[src/rtl/pipeline_stall_ctrl_pkg.sv]
// Shared types and constants for the pipeline hazard/stall controller.
package pipe_ctrl_pkg;

    typedef enum logic [1:0] {
        RUN      = 2'd0,
        MEM_WAIT = 2'd1,
        MD_BUSY  = 2'd2
    } ctrl_state_e;

    localparam int MC_RD = 0;
    localparam int MC_WR = 1;

    localparam logic [4:0] REG_NOP = 5'd0;

    // Bit order {pc, if_id, id_ex, ex_mem, mem_wb}
    typedef struct packed {
        logic pc;
        logic if_id;
        logic id_ex;
        logic ex_mem;
        logic mem_wb;
    } wr_en_t;

    // Bit order {if_id, id_ex, ex_mem}
    typedef struct packed {
        logic if_id;
        logic id_ex;
        logic ex_mem;
    } flush_t;

    localparam wr_en_t EN_ALL  = 5'b11111;
    localparam wr_en_t EN_NONE = 5'b00000;
    localparam wr_en_t EN_MD   = 5'b00011;
    localparam wr_en_t EN_LU   = 5'b00111;

    localparam flush_t FL_NONE = 3'b000;
    localparam flush_t FL_ALL  = 3'b111;
    localparam flush_t FL_BR   = 3'b110;
    localparam flush_t FL_LU   = 3'b010;
    localparam flush_t FL_MD   = 3'b001;

    // A load in EX whose destination feeds the instruction in ID; r0 never hazards.
    function automatic logic load_use_hazard(
        input logic       mem_read,
        input logic [4:0] rw,
        input logic [4:0] rs,
        input logic [4:0] rt,
        input logic       use_rt
    );
        return mem_read && (rw != REG_NOP) && ((rw == rs) || (use_rt && (rw == rt)));
    endfunction

endpackage

[src/rtl/pipeline_stall_ctrl_if.sv]
// Hazard inputs and stage-control outputs between the pipeline datapath and
// the stall controller; master is the controller, slave is the datapath.
interface pipeline_stall_ctrl_if;
    logic [4:0] rsId;
    logic [4:0] rtId;
    logic       useRtId;
    logic       memReadEx;
    logic [4:0] rWEx;
    logic       mdStartEx;
    logic       branchTakenEx;
    logic [4:0] memCtrlMem;
    logic       memReady;
    logic       memReq;
    logic       pcWrite;
    logic       ifIdWrite;
    logic       idExWrite;
    logic       exMemWrite;
    logic       memWbWrite;
    logic       ifIdFlush;
    logic       idExFlush;
    logic       exMemFlush;
    logic       memError;

    modport master (
        input  rsId, rtId, useRtId, memReadEx, rWEx, mdStartEx, branchTakenEx,
               memCtrlMem, memReady,
        output memReq, pcWrite, ifIdWrite, idExWrite, exMemWrite, memWbWrite,
               ifIdFlush, idExFlush, exMemFlush, memError
    );

    modport slave (
        output rsId, rtId, useRtId, memReadEx, rWEx, mdStartEx, branchTakenEx,
               memCtrlMem, memReady,
        input  memReq, pcWrite, ifIdWrite, idExWrite, exMemWrite, memWbWrite,
               ifIdFlush, idExFlush, exMemFlush, memError
    );
endinterface

[src/rtl/pipeline_stall_ctrl_stall_counter.sv]
// Loadable up/down counter shared by the memory-wait and mul/div stall paths.
module stall_counter #(
    parameter int CNT_W = 5
) (
    input  logic             clk,
    input  logic             reset,
    input  logic             load,
    input  logic [CNT_W-1:0] load_val,
    input  logic             inc,
    input  logic             dec,
    input  logic [CNT_W-1:0] match_val,
    output logic             zero,
    output logic             match
);
    logic [CNT_W-1:0] cnt_r;

    // Count register: load beats inc beats dec
    always_ff @(posedge clk) begin
        if (reset) begin
            cnt_r <= '0;
        end else if (load) begin
            cnt_r <= load_val;
        end else if (inc) begin
            cnt_r <= cnt_r + CNT_W'(1);
        end else if (dec) begin
            cnt_r <= cnt_r - CNT_W'(1);
        end else begin
            cnt_r <= cnt_r;
        end
    end

    assign zero  = (cnt_r == '0);
    assign match = (cnt_r == match_val);
endmodule

[src/rtl/pipeline_stall_ctrl.sv]
// Hazard/stall controller for the 5-stage pipeline: load-use stalls, branch
// flushes, mul/div occupancy of EX and data-memory wait with timeout.
module pipeline_stall_ctrl
    import pipe_ctrl_pkg::*;
#(
    parameter int MULDIV_CYCLES = 4,
    parameter int MEM_TIMEOUT   = 16,
    parameter int CNT_W         = 5
) (
    input  logic                  clk,
    input  logic                  reset,
    pipeline_stall_ctrl_if.master bus
);
    localparam logic [CNT_W-1:0] CNT_ONE     = CNT_W'(1);
    localparam logic [CNT_W-1:0] CNT_MD_LOAD = CNT_W'(MULDIV_CYCLES - 1);
    localparam logic [CNT_W-1:0] CNT_TIMEOUT = CNT_W'(MEM_TIMEOUT);

    ctrl_state_e      state_r;
    ctrl_state_e      state_next_s;
    logic             md_done_r;
    logic             mem_error_r;
    logic             err_set_s;
    logic             mem_acc_s;
    logic             load_use_s;
    wr_en_t           adv_en_s;
    flush_t           adv_fl_s;
    logic             adv_md_s;
    wr_en_t           en_s;
    flush_t           fl_s;
    wr_en_t           out_en_s;
    flush_t           out_fl_s;
    logic             cnt_load_s;
    logic             cnt_inc_s;
    logic             cnt_dec_s;
    logic             cnt_zero_s;
    logic             cnt_match_s;
    logic [CNT_W-1:0] cnt_load_val_s;
    logic [CNT_W-1:0] cnt_match_val_s;

    assign mem_acc_s  = bus.memCtrlMem[MC_RD] | bus.memCtrlMem[MC_WR];
    assign load_use_s = load_use_hazard(bus.memReadEx, bus.rWEx, bus.rsId,
                                        bus.rtId, bus.useRtId);
    assign cnt_match_val_s = (state_r == MD_BUSY) ? CNT_ONE : CNT_TIMEOUT;

    // Hazard response for a cycle in which EX is free to advance; the
    // instruction that just finished its mul/div stall must not restart it.
    always_comb begin
        adv_en_s = EN_ALL;
        adv_fl_s = FL_NONE;
        adv_md_s = 1'b0;
        if (bus.mdStartEx && !md_done_r) begin
            adv_md_s = 1'b1;
            adv_en_s = EN_MD;
            adv_fl_s = FL_MD;
        end else if (bus.branchTakenEx) begin
            adv_en_s = EN_ALL;
            adv_fl_s = FL_BR;
        end else if (load_use_s) begin
            adv_en_s = EN_LU;
            adv_fl_s = FL_LU;
        end else begin
            adv_en_s = EN_ALL;
            adv_fl_s = FL_NONE;
        end
    end

    // Next-state, counter control and stage enables
    always_comb begin
        state_next_s   = state_r;
        en_s           = EN_ALL;
        fl_s           = FL_NONE;
        err_set_s      = 1'b0;
        cnt_load_s     = 1'b0;
        cnt_load_val_s = CNT_ONE;
        cnt_inc_s      = 1'b0;
        cnt_dec_s      = 1'b0;
        case (state_r)
            RUN: begin
                if (mem_acc_s && !bus.memReady) begin
                    en_s           = EN_NONE;
                    state_next_s   = MEM_WAIT;
                    cnt_load_s     = 1'b1;
                    cnt_load_val_s = CNT_ONE;
                end else begin
                    en_s = adv_en_s;
                    fl_s = adv_fl_s;
                    if (adv_md_s) begin
                        state_next_s   = MD_BUSY;
                        cnt_load_s     = 1'b1;
                        cnt_load_val_s = CNT_MD_LOAD;
                    end else begin
                        state_next_s = RUN;
                    end
                end
            end
            MEM_WAIT: begin
                // Release cycle (ready or timeout) replays whatever EX holds
                if (bus.memReady || cnt_match_s) begin
                    err_set_s = !bus.memReady;
                    en_s      = adv_en_s;
                    fl_s      = adv_fl_s;
                    if (adv_md_s) begin
                        state_next_s   = MD_BUSY;
                        cnt_load_s     = 1'b1;
                        cnt_load_val_s = CNT_MD_LOAD;
                    end else begin
                        state_next_s = RUN;
                    end
                end else begin
                    en_s      = EN_NONE;
                    cnt_inc_s = 1'b1;
                end
            end
            MD_BUSY: begin
                en_s      = EN_MD;
                fl_s      = FL_MD;
                cnt_dec_s = 1'b1;
                // Zero is only reachable if the count was disturbed; leave rather than lock up
                if (cnt_match_s || cnt_zero_s) begin
                    state_next_s = RUN;
                end else begin
                    state_next_s = MD_BUSY;
                end
            end
            default: begin
                state_next_s = RUN;
                en_s         = EN_ALL;
                fl_s         = FL_ALL;
            end
        endcase
    end

    // While reset is held, every stage loads a NOP so the pipeline drains
    assign out_en_s = reset ? EN_ALL : en_s;
    assign out_fl_s = reset ? FL_ALL : fl_s;

    assign bus.memReq     = mem_acc_s && (state_r != MD_BUSY);
    assign bus.pcWrite    = out_en_s.pc;
    assign bus.ifIdWrite  = out_en_s.if_id;
    assign bus.idExWrite  = out_en_s.id_ex;
    assign bus.exMemWrite = out_en_s.ex_mem;
    assign bus.memWbWrite = out_en_s.mem_wb;
    assign bus.ifIdFlush  = out_fl_s.if_id;
    assign bus.idExFlush  = out_fl_s.id_ex;
    assign bus.exMemFlush = out_fl_s.ex_mem;
    assign bus.memError   = mem_error_r;

    // State, mul/div completion marker and sticky timeout flag
    always_ff @(posedge clk) begin
        if (reset) begin
            state_r     <= RUN;
            md_done_r   <= 1'b0;
            mem_error_r <= 1'b0;
        end else begin
            state_r     <= state_next_s;
            md_done_r   <= (state_r == MD_BUSY) && (state_next_s == RUN);
            mem_error_r <= mem_error_r | err_set_s;
        end
    end

    stall_counter #(
        .CNT_W (CNT_W)
    ) u_cnt (
        .clk       (clk),
        .reset     (reset),
        .load      (cnt_load_s),
        .load_val  (cnt_load_val_s),
        .inc       (cnt_inc_s),
        .dec       (cnt_dec_s),
        .match_val (cnt_match_val_s),
        .zero      (cnt_zero_s),
        .match     (cnt_match_s)
    );
endmodule

[src/flat_wrapper.sv]
// flat-port wrapper written by rule: the top's interface ports become plain ports
module pipeline_stall_ctrl_flat import pipe_ctrl_pkg::*;
#(
    parameter int MULDIV_CYCLES = 4,
    parameter int MEM_TIMEOUT   = 16,
    parameter int CNT_W         = 5
)
  (clk, reset, bus_rsId, bus_rtId, bus_useRtId, bus_memReadEx, bus_rWEx, bus_mdStartEx, bus_branchTakenEx, bus_memCtrlMem, bus_memReady, bus_memReq, bus_pcWrite, bus_ifIdWrite, bus_idExWrite, bus_exMemWrite, bus_memWbWrite, bus_ifIdFlush, bus_idExFlush, bus_exMemFlush, bus_memError);
  pipeline_stall_ctrl_if bus_i ();
  input  logic clk;
  input  logic reset;
  input wire logic [$bits(bus_i.rsId)-1:0] bus_rsId;
  input wire logic [$bits(bus_i.rtId)-1:0] bus_rtId;
  input wire logic [$bits(bus_i.useRtId)-1:0] bus_useRtId;
  input wire logic [$bits(bus_i.memReadEx)-1:0] bus_memReadEx;
  input wire logic [$bits(bus_i.rWEx)-1:0] bus_rWEx;
  input wire logic [$bits(bus_i.mdStartEx)-1:0] bus_mdStartEx;
  input wire logic [$bits(bus_i.branchTakenEx)-1:0] bus_branchTakenEx;
  input wire logic [$bits(bus_i.memCtrlMem)-1:0] bus_memCtrlMem;
  input wire logic [$bits(bus_i.memReady)-1:0] bus_memReady;
  output wire logic [$bits(bus_i.memReq)-1:0] bus_memReq;
  output wire logic [$bits(bus_i.pcWrite)-1:0] bus_pcWrite;
  output wire logic [$bits(bus_i.ifIdWrite)-1:0] bus_ifIdWrite;
  output wire logic [$bits(bus_i.idExWrite)-1:0] bus_idExWrite;
  output wire logic [$bits(bus_i.exMemWrite)-1:0] bus_exMemWrite;
  output wire logic [$bits(bus_i.memWbWrite)-1:0] bus_memWbWrite;
  output wire logic [$bits(bus_i.ifIdFlush)-1:0] bus_ifIdFlush;
  output wire logic [$bits(bus_i.idExFlush)-1:0] bus_idExFlush;
  output wire logic [$bits(bus_i.exMemFlush)-1:0] bus_exMemFlush;
  output wire logic [$bits(bus_i.memError)-1:0] bus_memError;
  assign bus_i.rsId = bus_rsId;
  assign bus_i.rtId = bus_rtId;
  assign bus_i.useRtId = bus_useRtId;
  assign bus_i.memReadEx = bus_memReadEx;
  assign bus_i.rWEx = bus_rWEx;
  assign bus_i.mdStartEx = bus_mdStartEx;
  assign bus_i.branchTakenEx = bus_branchTakenEx;
  assign bus_i.memCtrlMem = bus_memCtrlMem;
  assign bus_i.memReady = bus_memReady;
  assign bus_memReq = bus_i.memReq;
  assign bus_pcWrite = bus_i.pcWrite;
  assign bus_ifIdWrite = bus_i.ifIdWrite;
  assign bus_idExWrite = bus_i.idExWrite;
  assign bus_exMemWrite = bus_i.exMemWrite;
  assign bus_memWbWrite = bus_i.memWbWrite;
  assign bus_ifIdFlush = bus_i.ifIdFlush;
  assign bus_idExFlush = bus_i.idExFlush;
  assign bus_exMemFlush = bus_i.exMemFlush;
  assign bus_memError = bus_i.memError;
  pipeline_stall_ctrl #(.MULDIV_CYCLES(MULDIV_CYCLES), .MEM_TIMEOUT(MEM_TIMEOUT), .CNT_W(CNT_W)) u_core (.clk(clk), .reset(reset), .bus(bus_i));
endmodule
[config.mk]
export PLATFORM = ihp-sg13g2
export DESIGN_NAME = pipeline_stall_ctrl_flat
export DESIGN_NICKNAME = d
export VERILOG_FILES = /design/src/rtl/pipeline_stall_ctrl_pkg.sv /design/src/rtl/pipeline_stall_ctrl_if.sv /design/src/rtl/pipeline_stall_ctrl_stall_counter.sv /design/src/rtl/pipeline_stall_ctrl.sv /design/src/flat_wrapper.sv
export SDC_FILE = /design/constraint.sdc
export NUM_CORES = 1
export LEC_CHECK = 0
export BUFFER_PORTS_ARGS = -buffer_cell sg13g2_buf_2
export CAP_MARGIN = 10
export CORE_MARGIN = 35
export CORE_UTILIZATION = 35
export CTS_CLUSTER_SIZE = 4
export DETAILED_ROUTE_END_ITERATION = 16
export MAX_ROUTING_LAYER = Metal4
export PLACE_DENSITY_LB_ADDON = 0.08
export SLEW_MARGIN = 40
export SYNTH_ARGS = -nofsm -noshare
export SYNTH_HDL_FRONTEND = slang
export SYNTH_SLANG_ARGS = --single-unit
export TNS_END_PERCENT = 100
[constraint.sdc]
create_clock -name clk -period 1.7 [get_ports clk]
set_clock_uncertainty 0.2 [all_clocks]
set_input_delay 0.085 -clock clk [delete_from_list [all_inputs] [get_ports clk]]
set_output_delay 0.085 -clock clk [all_outputs]
set_load 0.005 [all_outputs]
==> impl_metrics.ini, run 1 <==
[run_status]
status = complete, no violations

[critical_path]
timing.rr.end = u_core.u_cnt.cnt_r[2]
cp_num_cells = 6
reg2reg_from = u_core.u_cnt.cnt_r[2]
path_buf_inv = 1
end_kind = primary output
startpoint = u_core.u_cnt.cnt_r[2]
path_cells = nor4_2, nand3_1, and2_1, nor3_1, a21o_1, buf_2
critPathMaxStageDelay_ps = 230
cp_slowest_cell = dfrbpq_2
critPathTopFamily = simple AND/OR/NAND/NOR gates
start_kind = flip-flop
cp.arrival_ps = 1300
endpoint = bus_pcWrite
r2r_slack_ps = 230
reg2reg_depth = 7
path_class = reg -> out
path_max_fanout = 8
cp.required_ps = 1410

[floorplan]
die_x_um = 137
rows = 16
n_tap_cell = 0
die_y_um = 137
die_area_um2 = 18700
start_util_pct = 38.8
io_pins = 37
coreArea_um2 = 4010

[global_route]
antenna_found_initial = 0
grt_pass1_vias = 896
grt_pass1_wl_mm = 5.93
grt_usage_pct = 4.12
grt_max_degree = 9
grt_overflow = 0

[cts]
clock-sinks = 9
cts_buffers = 3
cts.path.max_buffers = 2
cts_htree_levels = 1
cts_tree = done
worstSkewPairLatency_ps = 160
clkSlewWorstSetupHoldPaths_ps = 60
cts-root-buf = buf_2

[final_layout]
drive_above_1_share_pct = 27.1
layout_common_cells = 37 x buf_2, 11 x nor2_1, 10 x a21oi_1, 10 x xor2_1
fin_cells = 166
final_nets = 194
utilization_pct = 48.7
syn2layout_area_growth_pct = 25.7
n_fill_cell = 261
final_common_cell = buf_2
insertedDiodeCount = 0

[drt]
wl_metal3_mm = 1.77
metal2Wirelength_mm = 2.26
finalWirelength_mm = 4.11
drt_iter0_drc = 47
vias = 922
drtAntennaViolNets = 0
drt-vias-per-instance = 5.55
wl_per_cell_um = 24.7
dr_wl_metal4_um = 81
dr.pass1.iters = 4
drc = 0

[placement]
portBuffers = 33
routabilityCongestion = 0.688
dp_hpwl_mm = 3.52
post-place-cells = 157

[timing]
setup_viol = 0
slew_headroom_pct = 92.2
setup_tns_ps = 0
period_minus_slack_ps = 1580
clock.fmax_ghz = 0.631
worst_pin_slew_ps = 195
rsz0062_at_grt = false
hold_viol = 0
drv_slew = 0
period_share_pct = 93.2
drv_fanout = 0

[synthesis]
syn_inst = 115
ys_seq_elements = 9
ys_seq_area_share_pct = 28.4
ys_types = 33
syn_avg_cell_area_um2 = 13.5
yosysWarnings = 1
syn-cell-area_um2 = 1550

[pwr]
p_total_w = 0.000594
p_leak_nw = 134
peakVddDrop_v = 0.00198
power_density_nw_per_um2 = 304

[run]
drv_cap = 0

[min_path]
hold_class = in -> reg
worst reg2reg max path, stage by stage (launching register included):
cell	delay, ps
dfrbpq_2	230
nor4_2	220
buf_1	120
nand2_2	60
a221oi_1	150
buf_2	150
nand2_1	70
a221oi_1	140
worst min-delay path by stage:
stage / start / to / slack, ps / cells past startpoint
finish: bus_memReady / u_core.state_r[0] / 80 / 4
global route: bus_memReady / u_core.state_r[0] / 70 / 4
CTS: bus_memReady / u_core.state_r[0] / 70 / 4
floorplan: reset / u_core.state_r[0] / 20 / 2
global placement: reset / u_core.u_cnt.cnt_r[0] / 60 / 2
detailed placement: reset / u_core.u_cnt.cnt_r[0] / 50 / 2
cells in the mapped netlist:
library cell,n,area [µm²]
nor2_1,11,79.8
a21oi_1,10,90.7
xor2_1,10,145
dfrbpq_1,9,441
o21ai_1,8,72.6
a21o_1,7,88.9
nand2b_1,6,54.4
inv_1,5,27.2
nand3_1,5,45.4
nor3_1,5,45.4
a22oi_1,4,43.4
and2_1,4,36.3
nand2_1,4,29.0
nor2b_1,4,36.3
a221oi_1,2,29.0
buf_1,2,14.5
nor4_1,2,21.8
or4_1,2,29.0
and4_2,1,16.3
buf_16,1,45.4
buf_2,1,9.07
buf_4,1,14.5
inv_2,1,7.26
nand2_2,1,10.9
nand3b_1,1,12.7
nor4_2,1,21.8
or2_1,1,9.07
or2_2,1,10.9
or3_1,1,12.7
or3_2,1,14.5
or4_2,1,16.3
tiehi,1,7.26
xnor2_1,1,14.5
registers in the layout, summed over array words and instances (netlist names):
signal,count
u_core.bus.memError,1
u_core.u_cnt.cnt_r,5
u_core.md_done_r,1
u_core.state_r,2
repair_timing:
item	in CTS	in global routing
hold endpoints to repair	4	0
pin swaps	1	2
setup buffers	0	4
endpoints found under the setup margin	4	5
gates resized for setup	0	2
hold buffers	1	0
stage by stage:
stage	setup slack, ps	hold slack, ps	cell area, µm²
finish	116	81.3	1950
global route	4.25	73.7	1950
CTS	24.7	66.9	1920
detailed placement	172	54.5	1870
global placement	172	56.5	1870
floorplan	235	22.2	1610
routing by layer:
metal	global-route usage [%]	share of wire, %	up-vias
Metal1	-	-	502
Metal2	7.26	55	405
Metal3	4.89	43	15
Metal4	0	2.0	0
Metal5	-	0	-
kinds of logic (layout without fill, tap and decap cells):
| group | after synthesis | after routing | share of synthesized area [%] |
|---|---|---|---|
| AOI/OAI and AO/OA | 31 | 31 | 20.9 |
| xor gates and xnor gates | 11 | 11 | 10.3 |
| DFF | 9 | 9 | 28.4 |
| and+or+nand+nor | 52 | 52 | 32.4 |
| other | 1 | 9 | 0.467 |
| buffers and inverters | 11 | 54 | 7.59 |
where the power goes:
group / switching (W) / total (W) / internal, W
clock: 0.0000486 / 0.0000856 / 0.0000369
sequential: 0.0000131 / 0.000321 / 0.000308
combinational: 0.0000942 / 0.000187 / 0.0000930
total: 0.000156 / 0.000594 / 0.000438
area by class of cell:
cell class                      count  area, µm²  share of cell area [%]
Clock buffer                        3       27.2                    1.39
Clock inverter                      1       5.44                   0.279
Inverter                            6       34.5                    1.77
Multi-Input combinational cell     94        987                    50.6
Sequential cell                     9        443                    22.7
Tie cell                            9       65.3                    3.35
Timing Repair Buffer               44        390                    20.0
No activity file was read; power rests on OpenSTA's default activity.
==> inputs of run 2 (changes only) <==
--- a/config.mk
+++ b/config.mk
@@ -16,5 +16,6 @@
 export SLEW_MARGIN = 40
 export SYNTH_ARGS = -nofsm -noshare
 export SYNTH_HDL_FRONTEND = slang
+export SYNTH_HIERARCHICAL = 1
 export SYNTH_SLANG_ARGS = --single-unit
 export TNS_END_PERCENT = 100
==> impl_metrics.ini, run 2 <==
[run_status]
status = finished, violations left
violations = setup timing

[floorplan]
die_y_um = 139
die_area_um2 = 19200
start_util_pct = 37.4
die_x_um = 139
n_tap_cell = 0
coreArea_um2 = 4410
rows = 17
io_pins = 37

[drt]
drc = 0
drtAntennaViolNets = 0
vias = 1010
drt-vias-per-instance = 5.21
drt_iter0_drc = 44
finalWirelength_mm = 4.37
dr.pass1.iters = 4
wl_per_cell_um = 22.5

[timing]
layout_setup_ws_ps = -31.6
drv_fanout = 0
hold_viol = 0
clock.fmax_ghz = 0.578
rsz0062_at_grt = true
worst_pin_slew_ps = 203
slew_headroom_pct = 91.9
drv_slew = 0
setup_tns_ps = -79.9
setup_viol = 5
period_share_pct = 102
period_minus_slack_ps = 1730

[critical_path]
end_kind = primary output
cp.arrival_ps = 1450
path_max_fanout = 3
start_kind = flip-flop
r2r_slack_ps = -20
cp.required_ps = 1410
path_class = reg -> out

[synthesis]
yosysTopAreaCell = dfrbpq_1
syn_avg_cell_area_um2 = 13.6
ys_types = 31
syn_inst = 121
yosysWarnings = 5
yosysTopAreaCellShare_pct = 26.7
ys_seq_elements = 9
synthMostInstantiatedCell = xor2_1
synth_top_cells_by_count = 12 x xor2_1, 11 x o21ai_1, 9 x dfrbpq_1, 9 x nor2_1, 9 x nor3_1
syn-cell-area_um2 = 1650
synthTopCellsByArea = dfrbpq_1 27%, xor2_1 11%, o21ai_1 6.0%, nor3_1 4.9%, xnor2_1 4.4%
synth_flop_cell = dfrbpq_1
ys_seq_area_share_pct = 26.7

[cts]
cts-root-buf = buf_2
cts_buffers = 3
cts.path.max_buffers = 2
cts_tree = done
worstSkewPairLatency_ps = 160
clkSlewWorstSetupHoldPaths_ps = 60
clock-sinks = 9
cts_htree_levels = 1

[final_layout]
insertedDiodeCount = 0
drive_above_1_share_pct = 27.3
largest_register_ffs = 5
design_area_um2 = 2240
largest_registers = u_core/u_cnt/cnt_r: 5 flops, u_core/state_r: 2 flops
seqCellArea_um2 = 443
n_fill_cell = 276
final_common_cell = buf_2
layout_common_cells = 40 x buf_2, 23 x buf_1, 12 x xor2_1, 11 x o21ai_1, 10 x tiehi
syn2layout_area_growth_pct = 35.8
multiInputGateArea_um2 = 1080
final_nets = 222
regMostFlops = u_core/u_cnt/cnt_r
utilization_pct = 50.8

[global_route]
antenna_found_initial = 0
grt_overflow = 0
grt_usage_pct = 4.17
grt_max_degree = 9
grt_pass1_wl_mm = 6.67
grt_pass1_vias = 1032

[pwr]
power_density_nw_per_um2 = 275
p_leak_nw = 145
peakVddDrop_v = 0.00196

[placement]
portBuffers = 33
placed_cell_area_um2 = 2070
dp_hpwl_mm = 3.66
routabilityCongestion = 0.654

[run]
drv_cap = 0

[min_path]
hold_class = reg -> reg
## run 2: cell types whose count changed in the layout (fill, tap and decap cells not counted), moves of 4 or more
cell and change:
a21oi_1 -6, a21o_1 -6, nor3_2 +4, or2_1 +4
xnor2_1 +4, buf_1 +14, tielo +6
## run 2: where the power goes
| part | internal, W | switching, W |
|---|---|---|
| Sequential | 0.000309 | 0.00000893 |
| Combinational | 0.000104 | 0.000109 |
| Clock | 0.0000369 | 0.0000491 |
## run 2: worst paths after layout
check | from | depth (start not counted) | endpoint
setup / recovery | u_core/state_r[0] | 13 | bus_ifIdFlush
hold / removal | u_core/bus.memError | 2 | u_core/bus.memError
setup reg to reg | u_core/state_r[0] | 14 | u_core/u_cnt/cnt_r[3]
hold reg to reg | u_core/bus.memError | 2 | u_core/bus.memError
## run 2: logic make-up (layout without fill, tap and decap cells)
logic type,count (synthesis),in the layout,share of synthesized area [%]
AOI/OAI and AO/OA,19,19,11.2
xor gates and xnor gates,17,17,14.9
buffers and inverters,11,71,8.02
DFF,9,9,26.7
other,3,16,1.32
and+or+nand+nor,62,62,37.8
## run 2: final cells by class
cell class	count	share of cell area (%)
multi-input cells	98	48.2
repair buffers	62	23.9
flip-flops and latches	9	19.7
tie cells	16	5.18
inverters	5	1.54
clock buffers	3	1.21
clock inverters	1	0.243
## run 2: critical path, stage by stage (launching register included)
cell and delay (ps):
dfrbpq_2 210, inv_4 30, nand2_2 50, inv_2 30, xnor2_1 90, nand3_1 100, nor3_2 100, buf_2 110
and2_1 100, nor3_2 50, or3_1 160, buf_1 80, o21ai_1 80, buf_2 100
## run 2: what timing repair did
action / 4_1_cts / 5_1_grt
pin swaps: 9 / 8
resized for setup: 5 / 2
endpoints found under the hold margin: 4 / 0
hold buffers: 2 / 0
setup buffers: 8 / 4
endpoints found under the setup margin: 7 / 14
## run 2: per-stage QoR
stage          hold slack, ps  setup WS (ps)  total power, W  std cells
4_1_cts                  91.1          -52.4        0.000614        190
6_report                 90.0          -31.6        0.000617        194
3_5_place_dp             66.6          -14.8        0.000518        176
2_1_floorplan           -62.3           9.73        0.000464        134
5_1_grt                   112           -179        0.000652        194
3_3_place_gp             65.2           53.3        0.000514        176
## run 2: routing by layer
| layer | up-vias | wire length (µm) | track usage (%) |
|---|---|---|---|
| Metal1 | 554 | - | - |
| Metal2 | 439 | 2550 | 7.79 |
| Metal3 | 17 | 1770 | 4.61 |
| Metal4 | 0 | 46 | 0 |
| Metal5 | - | 0 | - |
==> inputs of run 3 (changes only) <==
--- a/config.mk
+++ b/config.mk
@@ -5,7 +5,7 @@
 export SDC_FILE = /design/constraint.sdc
 export NUM_CORES = 1
 export LEC_CHECK = 0
-export BUFFER_PORTS_ARGS = -buffer_cell sg13g2_buf_2
+export BUFFER_PORTS_ARGS = -buffer_cell sg13g2_buf_1
 export CAP_MARGIN = 10
 export CORE_MARGIN = 35
 export CORE_UTILIZATION = 35
==> impl_metrics.ini, run 3 (same netlist as run 2, synthesis figures left out) <==
[timing]
drv_fanout = 0
period_minus_slack_ps = 1700
slew_headroom_pct = 92.3
layout_setup_ws_ps = -0.910
clock.fmax_ghz = 0.588
rsz0062_at_grt = true
worst_pin_slew_ps = 193
drv_slew = 0
hold_viol = 0
period_share_pct = 100
setup_tns_ps = -0.910
setup_viol = 1

[pwr]
peakVddDrop_v = 0.00337
power_density_nw_per_um2 = 279
p_leak_nw = 142

[critical_path]
cp.required_ps = 1410
start_kind = flip-flop
cp.arrival_ps = 1420
end_kind = primary output
path_max_fanout = 3
path_class = reg -> out

[cts]
clkSlewWorstSetupHoldPaths_ps = 60
cts.path.max_buffers = 2
cts_htree_levels = 1
cts-root-buf = buf_2
clock-sinks = 9
cts_buffers = 3
worstSkewPairLatency_ps = 160
cts_tree = done

[drt]
drt_iter0_drc = 47
wl_per_cell_um = 23.2
drt-vias-per-instance = 5.29
dr.pass1.iters = 6
vias = 1021
finalWirelength_mm = 4.48
metal2Wirelength_mm = 2.58
drc = 0
drtAntennaViolNets = 0
wl_metal3_mm = 1.84
top_layer = Metal4
dr_wl_metal4_um = 72

[floorplan]
io_pins = 37
rows = 17
die_area_um2 = 19200
coreArea_um2 = 4410
start_util_pct = 37.4
n_tap_cell = 0
die_y_um = 139
die_x_um = 139

[run]
drv_cap = 0

[global_route]
grt_pass1_wl_mm = 6.85
antenna_found_initial = 0
grt_overflow = 0
grt_usage_pct = 4.32
grt_pass1_vias = 1039
grt_max_degree = 9

[run_status]
violations = setup timing
status = finished, violations left

[placement]
portBuffers = 33
post-place-cells = 175
routabilityCongestion = 0.658
dp_hpwl_mm = 3.70

[final_layout]
utilization_pct = 50.6
syn2layout_area_growth_pct = 35.1
n_fill_cell = 282
fin_cells = 193
largest_register_ffs = 5
final_nets = 221
drive_above_1_share_pct = 17.1
final_common_cell = buf_1
insertedDiodeCount = 0
layout_common_cells = 45 x buf_1, 16 x buf_2, 12 x xor2_1, 11 x o21ai_1, 10 x tiehi
largest_registers = u_core/u_cnt/cnt_r: 5 flops, u_core/state_r: 2 flops
regMostFlops = u_core/u_cnt/cnt_r

[min_path]
hold_class = in -> reg
-- run 3: area by class of cell --
type | instances | area (µm²) | share of cell area [%]
multi-input combinational | 98 | 1110 | 49.6
timing repair buffer | 61 | 501 | 22.5
sequential | 9 | 443 | 19.9
tie | 16 | 116 | 5.21
inverter | 5 | 30.8 | 1.38
clock buffer | 3 | 27.2 | 1.22
clock inverter | 1 | 5.44 | 0.244
-- run 3: metrics by stage --
stage          total power, W  hold slack (ps)  instance area (µm²)  worst slack [ps]
6_report             0.000621             84.7                 2230            -0.910
4_1_cts              0.000612             73.6                 2160             -23.8
3_3_place_gp         0.000508             75.9                 2010              67.6
3_5_place_dp         0.000515             88.5                 2010              28.8
5_1_grt              0.000657              110                 2230              -148
2_1_floorplan        0.000464            -62.3                 1760              9.73
-- run 3: path summary, 6_finish.rpt --
check                                         start  slack, ps                    end  depth (start not counted)
worst max-delay path              u_core/state_r[0]       -0.9          bus_ifIdWrite                         12
worst min register to register  u_core/bus.memError         90    u_core/bus.memError                          2
worst min-delay path                  bus_mdStartEx         80      u_core/state_r[1]                          6
worst max register to register    u_core/state_r[0]         20  u_core/u_cnt/cnt_r[3]                         13
-- run 3: power breakdown --
| group | internal (W) | switching (W) | total (W) |
|---|---|---|---|
| sequential | 0.000309 | 0.00000824 | 0.000317 |
| combinational | 0.000105 | 0.000113 | 0.000217 |
| clock | 0.0000369 | 0.0000501 | 0.0000872 |
-- run 3: repair_timing --
item / in CTS / in global routing
endpoints found under the hold margin: 4 / 0
hold buffers: 2 / 0
setup buffers: 8 / 6
pin swaps: 7 / 11
setup endpoints to repair: 7 / 14
resized for setup: 7 / 13
-- run 3: worst max-delay path, stage by stage (launching register included) --
cell,delay [ps]
dfrbpq_2,200
inv_2,40
nand2_2,50
inv_2,40
xnor2_1,80
nand3_1,90
nor3_2,90
buf_2,110
and2_1,110
nor3_2,50
or3_1,160
o21ai_1,120
buf_2,110
-- run 3: metal layers --
layer   vias to the layer above  GRT usage, %
Metal5                        -             -
Metal4                        0             0
Metal3                       21          4.63
Metal2                      448          8.24
Metal1                      552             -
